[config.mk]
export PLATFORM = asap7
export DESIGN_NAME = icache_flat
export DESIGN_NICKNAME = d
export VERILOG_FILES = /design/src/rtl/icache_if.sv /design/src/rtl/icache.sv /design/src/flat_wrapper.sv
export SDC_FILE = /design/constraint.sdc
export NUM_CORES = 1
export LEC_CHECK = 0
export BUFFER_PORTS_ARGS = -buffer_cell BUFx2_ASAP7_75t_R
export CAP_MARGIN = 25
export CORE_MARGIN = 1
export CORE_UTILIZATION = 60
export CORNER = TC
export DETAILED_ROUTE_END_ITERATION = 7
export GPL_ROUTABILITY_DRIVEN = 1
export PLACE_DENSITY_LB_ADDON = 0.3
export SYNTH_ARGS = -nofsm -noshare
export SYNTH_HDL_FRONTEND = slang
export SYNTH_SLANG_ARGS = --single-unit
export TNS_END_PERCENT = 50
[constraint.sdc]
# times in ps, capacitances in fF
create_clock -name CLK -period 1250 [get_ports CLK]
set_input_delay 250 -clock CLK [delete_from_list [all_inputs] [get_ports CLK]]
set_output_delay 250 -clock CLK [all_outputs]
set_load 3 [all_outputs]
[src/rtl/icache_if.sv]
// Fetch-side and memory-controller-side signals of the instruction cache.
// The cache takes the slave modport; the datapath/controller environment takes master.
interface icache_if;
  logic        imemREN;
  logic [31:0] imemaddr;
  logic        ihit;
  logic [31:0] imemload;
  logic        iREN;
  logic [31:0] iaddr;
  logic        iwait;
  logic [31:0] iload;

  modport slave (
    input  imemREN, imemaddr, iwait, iload,
    output ihit, imemload, iREN, iaddr
  );

  modport master (
    output imemREN, imemaddr, iwait, iload,
    input  ihit, imemload, iREN, iaddr
  );
endinterface

[src/rtl/icache.sv]
// Direct-mapped, one-word-per-frame instruction cache with same-cycle hits,
// single-word miss fill through the memory controller and saturating hit/miss counters.
module icache #(
  parameter int SETS  = 16,
  parameter int CNT_W = 32
) (
  input  logic             CLK,
  input  logic             nRST,
  icache_if.slave          bus,
  output logic [CNT_W-1:0] hit_cnt,
  output logic [CNT_W-1:0] miss_cnt,
  output logic             dbg_state_o
);
  localparam int IDX_W = $clog2(SETS);
  localparam int TAG_W = 30 - IDX_W;

  // Handshakes: the datapath holds imemREN/imemaddr and treats imemload as valid only
  // while ihit=1. Toward the controller iREN is the request (held with a stable iaddr),
  // and the request completes, with iload valid, in the cycle iwait=0.
  typedef enum logic {IDLE = 1'b0, FETCH = 1'b1} state_t;

  state_t             state_q, state_d;
  logic [SETS-1:0]    valid_q;
  logic [TAG_W-1:0]   tag_q  [SETS];
  logic [31:0]        word_q [SETS];
  logic [29:0]        maddr_q, maddr_d;
  logic [CNT_W-1:0]   hit_cnt_q, hit_cnt_d, miss_cnt_q, miss_cnt_d;

  logic [IDX_W-1:0]   idx, fill_idx;
  logic [TAG_W-1:0]   tag, fill_tag;
  logic               lookup_hit, fill;
  logic               unused_addr_lsb;

  assign idx             = bus.imemaddr[IDX_W+1:2];
  assign tag             = bus.imemaddr[31:IDX_W+2];
  assign fill_idx        = maddr_q[IDX_W-1:0];
  assign fill_tag        = maddr_q[29:IDX_W];
  assign unused_addr_lsb = ^bus.imemaddr[1:0];

  assign lookup_hit   = bus.imemREN & valid_q[idx] & (tag_q[idx] == tag);
  assign bus.imemload = word_q[idx];
  assign hit_cnt      = hit_cnt_q;
  assign miss_cnt     = miss_cnt_q;
  assign dbg_state_o  = (state_q == FETCH);

  always_comb begin
    state_d    = state_q;
    maddr_d    = maddr_q;
    hit_cnt_d  = hit_cnt_q;
    miss_cnt_d = miss_cnt_q;
    fill       = 1'b0;
    bus.ihit   = 1'b0;
    bus.iREN   = 1'b0;
    bus.iaddr  = '0;
    case (state_q)
      IDLE: begin
        bus.ihit = lookup_hit;
        if (lookup_hit) begin
          if (hit_cnt_q != '1) hit_cnt_d = hit_cnt_q + CNT_W'(1);
        end else if (bus.imemREN) begin
          maddr_d = bus.imemaddr[31:2];
          if (miss_cnt_q != '1) miss_cnt_d = miss_cnt_q + CNT_W'(1);
          state_d = FETCH;
        end
      end
      FETCH: begin
        // The controller is committed once asked, so the fill finishes regardless
        // of what the datapath does meanwhile.
        bus.iREN  = 1'b1;
        bus.iaddr = {maddr_q, 2'b00};
        if (!bus.iwait) begin
          fill    = 1'b1;
          state_d = IDLE;
        end
      end
      default: state_d = IDLE;
    endcase
  end

  always_ff @(posedge CLK) begin
    if (!nRST) begin
      state_q    <= IDLE;
      valid_q    <= '0;
      maddr_q    <= '0;
      hit_cnt_q  <= '0;
      miss_cnt_q <= '0;
    end else begin
      state_q    <= state_d;
      maddr_q    <= maddr_d;
      hit_cnt_q  <= hit_cnt_d;
      miss_cnt_q <= miss_cnt_d;
      if (fill) valid_q[fill_idx] <= 1'b1;
    end
  end

  always_ff @(posedge CLK) begin
    if (fill && nRST) begin
      tag_q[fill_idx]  <= fill_tag;
      word_q[fill_idx] <= bus.iload;
    end
  end
endmodule

[src/flat_wrapper.sv]
// flat-port wrapper written by rule: the top's interface ports become plain ports
module icache_flat 
#(
  parameter int SETS  = 16,
  parameter int CNT_W = 32
)
  (CLK, nRST, hit_cnt, miss_cnt, dbg_state_o, bus_imemREN, bus_imemaddr, bus_iwait, bus_iload, bus_ihit, bus_imemload, bus_iREN, bus_iaddr);
  icache_if bus_i ();
  input  logic CLK;
  input  logic nRST;
  output logic [CNT_W-1:0] hit_cnt;
  output logic [CNT_W-1:0] miss_cnt;
  output logic dbg_state_o;
  input wire logic [$bits(bus_i.imemREN)-1:0] bus_imemREN;
  input wire logic [$bits(bus_i.imemaddr)-1:0] bus_imemaddr;
  input wire logic [$bits(bus_i.iwait)-1:0] bus_iwait;
  input wire logic [$bits(bus_i.iload)-1:0] bus_iload;
  output wire logic [$bits(bus_i.ihit)-1:0] bus_ihit;
  output wire logic [$bits(bus_i.imemload)-1:0] bus_imemload;
  output wire logic [$bits(bus_i.iREN)-1:0] bus_iREN;
  output wire logic [$bits(bus_i.iaddr)-1:0] bus_iaddr;
  assign bus_i.imemREN = bus_imemREN;
  assign bus_i.imemaddr = bus_imemaddr;
  assign bus_i.iwait = bus_iwait;
  assign bus_i.iload = bus_iload;
  assign bus_ihit = bus_i.ihit;
  assign bus_imemload = bus_i.imemload;
  assign bus_iREN = bus_i.iREN;
  assign bus_iaddr = bus_i.iaddr;
  icache #(.SETS(SETS), .CNT_W(CNT_W)) u_core (.CLK(CLK), .nRST(nRST), .bus(bus_i), .hit_cnt(hit_cnt), .miss_cnt(miss_cnt), .dbg_state_o(dbg_state_o));
endmodule
==> out/metrics.yaml, run 1 <==
status: "finished, final reports clean"
numCtsBuffers: 55
synth_top_cell_area_share_pct: 41.2
avgViaCountPerCell: 8.64
syn_area_um2: 736
ctsResizeCount: 0
clockBufferDepth: 3
skew_ps: 16.3
core_um2: 1220
endpoint_kind: "output pin"
drive_gt1_share_pct: 24.3
cp_max_fo: 108
final_util_pct: 61.5
crit_path_top_delay_cell: "OA211x2"
min_period_ps: 1055
grt-ovfl-total: 0
syn_inst: 5893
cap_violations: 0
crit_type: "primary input to output pin"
final_cell_area_um2: 750
yosysMostFrequentCell: "DFFHQNx1"
rows: 129
die_height_um: 37.0
dp_cells: 5920
hold_ws_ps: 51.1
pwr-share-seq_pct: 53.4
diodes: 0
die_w_um: 37.0
yosys.area_share.simple_pct: 23.7
fmax_ghz: 0.948
avgRoutedWirePerCell_um: 2.86
synthArstFlopShare_pct: 0
worst_pin_slew_ps: 288
drv_slew: 0
synthXorXnorAreaFrac_pct: 0.305
path_cells: "BUFx8, BUFx6f, OA211x2, OR3x1, AOI21x1, OA211x2, OA21x2, AND5x1, AND4x1, AND2x2, BUFx2"
peakVddDrop_mv: 1.60
cts_tree: "done"
switching_share_pct: 26.2
place_congestion: 0.602
clk_latency_ps: 115
placed_area_um2: 725
antenna_left: 0
yosysUniqueCellTypes: 42
dp_slack_ps: 216
area_delta_synth_final_pct: 1.89
final_hold_viol_count: 0
design_power_total_mw: 2.35
finalCritPeriodShare_pct: 84.4
net-switching-power_mw: 0.617
fin_ws_ps: 195
drtIter0Drc: 1254
min_path_type: "register to register"
setup_tns_ps: 0
cts.sinks: 1039
max_stage_delay_ps: 98
postCtsSetupBuffers: 0
ys.warnings.count: 1
detailed_place_hpwl_mm: 9.75
syn_area_per_cell_um2: 0.125
stdcell_count: 6023
power.internal_mw: 1.74
ys.flop_type: "DFFHQNx1"
crit_top_cell: "OA211x2"
grtUsageTotal_pct: 14.7
grt_max_degree: 110
clkPwrFrac_pct: 30.3
ys_top_cells_by_count: "DFFHQNx1 (1,039), AO21x1 (799), BUFx2 (526)"
dr_total_vias: 52000
synthAdderAreaFrac_pct: 0
slew_headroom_pct: 9.93
rsz0062_at_grt: "false"
drt_wl_total_mm: 17.2
synth_compound_area_share_pct: 26.4
port_buffers: 194
synth_comb_area_leader: "compound AO/OA/AOI/OAI gates"
grt_pass1_vias: 45300
post-route-drc-count: 0
leakage_nw: 691
die-area_um2: 1370
ys_seq_area_share_pct: 41.2
worstPathArrival_ps: 805
layout.nets: 5726
worstSetupStartpointType: "primary input"
root_buffer: "BUFx8"
finalSetupViolCount: 0
synthTopCellsByArea: "DFFHQNx1 (41%), AO21x1 (9.5%), OA211x2 (6.7%)"
htreeDepth: 2
postCtsHoldBufs: 0
initial_core_util_pct: 60.4
drt-pass1-iter-count: 6
grt_pass1_wl_mm: 25.6
required_ps: 1000
yosys.area.top_type: "DFFHQNx1"
ys_seq_elements: 1039
p_comb_share_pct: 16.4
boundaryPins: 199
power.density_nw_per_um2: 3140
cts.reportedPaths.clkPinSlew_ps: 20
-- sequential cells by signal, indices dropped and copies added (netlist names) --
signal and count:
u_core.word_q 512, u_core.tag_q 416, u_core.hit_cnt 32, u_core.miss_cnt 32
u_core.maddr_q 30, u_core.valid_q 16, u_core.dbg_state_o 1
-- cells in the final DEF, fill, tap and decap left out, types with 52 or more instances in the layout --
cell type and n:
AO21x1 799, AOI21x1 341, OAI21x1 63, BUFx16f 52, NAND2x1 520, AND2x2 360
NOR2x1 400, AND3x1 352, BUFx2 198, OA21x2 166, INVx1 478, DFFHQNx1 1038
OR3x1 148, OA211x2 423
-- cell type report --
class                           instances  area (um2)
Fill cell                            6260         469
Clock inverter                         12        1.34
Timing Repair Buffer                  263        22.5
Multi-Input combinational cell       3815         370
Inverter                              482        21.2
Sequential cell                      1039         303
Clock buffer                           87        21.7
Tie cell                                2      0.0875
Tap cell                              323        9.42
-- final timing paths --
kind                                       start                              end  slack (ps)  cells past startpoint
setup / recovery                 bus_imemaddr[2]                         bus_ihit         195                     11
hold / removal      u_core.tag_q[9][5]$_DFFE_PP_     u_core.tag_q[9][5]$_DFFE_PP_          51                      1
setup reg to reg  u_core.hit_cnt[3]$_SDFFE_PN0P_  u_core.hit_cnt[15]$_SDFFE_PN0P_         654                     10
hold reg to reg     u_core.tag_q[9][5]$_DFFE_PP_     u_core.tag_q[9][5]$_DFFE_PP_          51                      1
-- per-layer routing --
metal | vias to the layer above | routed length (um) | track usage, % | share of wire [%]
M4 | 264 | 2600 | 3.60 | 15
M2 | 28500 | 6200 | 36.9 | 36
M1 | 19400 | - | - | -
M7 | - | 0 | 0 | 0
M5 | 2 | 324 | 1.89 | 1.9
M3 | 3891 | 8080 | 29.4 | 47
M6 | 0 | 3 | 0 | 0.017
-- logic make-up (layout without fill, tap and decap cells) --
| group | after synthesis | in the layout |
|---|---|---|
| AOI/OAI and AO/OA | 1862 | 1862 |
| other | 1 | 2 |
| xor gates and xnor gates | 14 | 14 |
| DFF | 1039 | 1039 |
| buffers and inverters | 1038 | 844 |
| and+or+nand+nor | 1939 | 1939 |
-- critical path, delay by kind of cell --
| kind | cells | cell delay [ps] |
|---|---|---|
| compound gates | 4 | 174 |
| simple gates | 4 | 162 |
| buf+inv | 3 | 120 |
-- power by group through the flow --
stage / Sequential, mW / Combinational, mW / Clock [mW]
after floorplan: 1.27 / 0.351 / 0
after global routing: 1.26 / 0.403 / 0.739
after CTS: 1.26 / 0.381 / 0.711
after detailed placement: 1.29 / 0.379 / 0
after global placement: 1.29 / 0.375 / 0
final: 1.26 / 0.385 / 0.712
Note: power is estimated with default switching activity, not from simulation.
==> run 2: changes to the inputs <==
- CORE_UTILIZATION: 60 -> 56
- clock period: 1250 -> 970 ps (I/O delays scaled with it)
==> run 2 against run 1 <==
Critical path depth is the same. Largest cell class unchanged. Sequential share of layout area down 0.083 points. Sequential power rose by 29%. Register-to-register slack lost 280 ps. Count of clock-buffer cells in the layout rose by 2. Worst setup slack worse by 130 ps. Clock power grew 29%. Total power increased by 29%. Utilization is 3.7 points lower. Via count increased by 0.42%. Hold slack better by 0.20 ps.
==> out/metrics.yaml, run 2 (synthesis gave the netlist of run 1 again) <==
numCtsBuffers: 56
cp_max_fo: 67
detailed_place_hpwl_mm: 10.4
power.density_nw_per_um2: 4040
cap_violations: 0
fmax_ghz: 1.11
ctsResizeCount: 0
fillers: 6763
rows: 133
cts_tree: "done"
worstSetupStartpointType: "primary input"
finalCritPeriodShare_pct: 92.9
skew_ps: 14.8
largestRegisters: "u_core.word_q (512), u_core.tag_q (416)"
mostFrequentLayoutCells: "DFFHQNx1 (1,038), AO21x1 (799), NAND2x1 (520)"
final_util_pct: 57.8
endpoint_kind: "output pin"
regMostFlops: "u_core.word_q"
leakage_nw: 693
stdcell_count: 6052
final_cell_area_um2: 751
root_buffer: "BUFx8"
crit_type: "primary input to output pin"
core_um2: 1300
die_height_um: 38.2
grt_pass1_wl_mm: 25.9
cts.reportedPaths.clkPinSlew_ps: 17
grt-ovfl-total: 0
port_buffers: 194
largest_reg_flops: 512
diodes: 0
setup_tns_ps: 0
peakVddDrop_mv: 2.42
placed_area_um2: 728
rsz0062_at_grt: "false"
dp_cells: 5950
avgViaCountPerCell: 8.63
place_congestion: 0.592
worstPathArrival_ps: 707
postCtsHoldBufs: 0
dr_total_vias: 52200
required_ps: 776
drt_wl_total_mm: 17.5
drtIter0Drc: 1294
grt_max_degree: 106
grtUsageTotal_pct: 13.8
clockBufferDepth: 3
drt-pass1-iter-count: 4
die-area_um2: 1460
area_delta_synth_final_pct: 2.10
design_power_total_mw: 3.04
final_common_cell: "DFFHQNx1"
postCtsSetupBuffers: 0
htreeDepth: 2
drv_slew: 0
boundaryPins: 199
cts.sinks: 1039
status: "finished, final reports clean"
clk_latency_ps: 114
drive_gt1_share_pct: 24.6
post-route-drc-count: 0
layout.nets: 5743
worst_pin_slew_ps: 258
finalSetupViolCount: 0
initial_core_util_pct: 56.6
avgRoutedWirePerCell_um: 2.90
min_path_type: "register to register"
die_w_um: 38.2
grt_pass1_vias: 45200
slew_headroom_pct: 19.5
final_hold_viol_count: 0
antenna_left: 0
min_period_ps: 901
-- run 2: cell types whose count changed in the layout (fill, tap and decap cells not counted) --
cell        before  now
BUFx2          198  203
CKINVDCx11       0    1
BUFx10          13   12
BUFx16f         52   53
BUFx3           51   61
BUFx24           3    1
CKINVDCx16       1    0
INVx3           12   13
INVx8            1    0
BUFx4f          12   10
INVx6            0    1
BUFx6f          14   21
-- run 2: path summary, 6_finish.rpt --
path	from	endpoint	slack, ps	depth (start not counted)
worst max-delay path	bus_imemaddr[2]	bus_ihit	69	11
worst min-delay path	u_core.tag_q[13][2]$_DFFE_PP_	u_core.tag_q[13][2]$_DFFE_PP_	51	1
worst max register to register	u_core.hit_cnt[3]$_SDFFE_PN0P_	u_core.hit_cnt[25]$_SDFFE_PN0P_	372	10
worst min register to register	u_core.tag_q[13][2]$_DFFE_PP_	u_core.tag_q[13][2]$_DFFE_PP_	51	1
-- run 2: report_power, final --
group | internal [mW] | switching [mW] | total, mW
combinational | 0.251 | 0.244 | 0.496
sequential | 1.52 | 0.103 | 1.62
clock | 0.468 | 0.452 | 0.920
-- run 2: metal layers --
metal  track usage, %  routed length, um
M2               35.2               6620
M3               27.5               8220
M4               3.13               2410
M5               1.55                263
M6                  0                  7
M7                  0                  1
-- run 2: layout make-up --
class                      count  area [um2]  share of cell area, %
clock buffer                  89        21.7                   2.89
inverter                     482        21.2                   2.83
tie                            2      0.0875                 0.0116
sequential                  1039         303                   40.3
tap                          333        9.71                   1.29
multi-input combinational   3815         370                   49.3
clock inverter                13        1.33                  0.177
timing repair buffer         279        23.8                   3.16
-- run 2: metrics by stage --
stage	setup WS (ps)	hold slack [ps]
detailed placement	89.9	51.7
global placement	90.7	51.2
global route	68.7	52.0
CTS	88.4	51.6
floorplan	187	50.0
finish	69.2	51.3
-- run 2: worst max-delay path, cell delays in order --
cell	delay, ps
BUFx8	36
BUFx3	71
OA211x2	67
OR3x1	43
NAND3x1	21
AND4x1	39
AND5x1	48
AND5x1	44
AND4x1	42
AND2x2	27
BUFx2	25
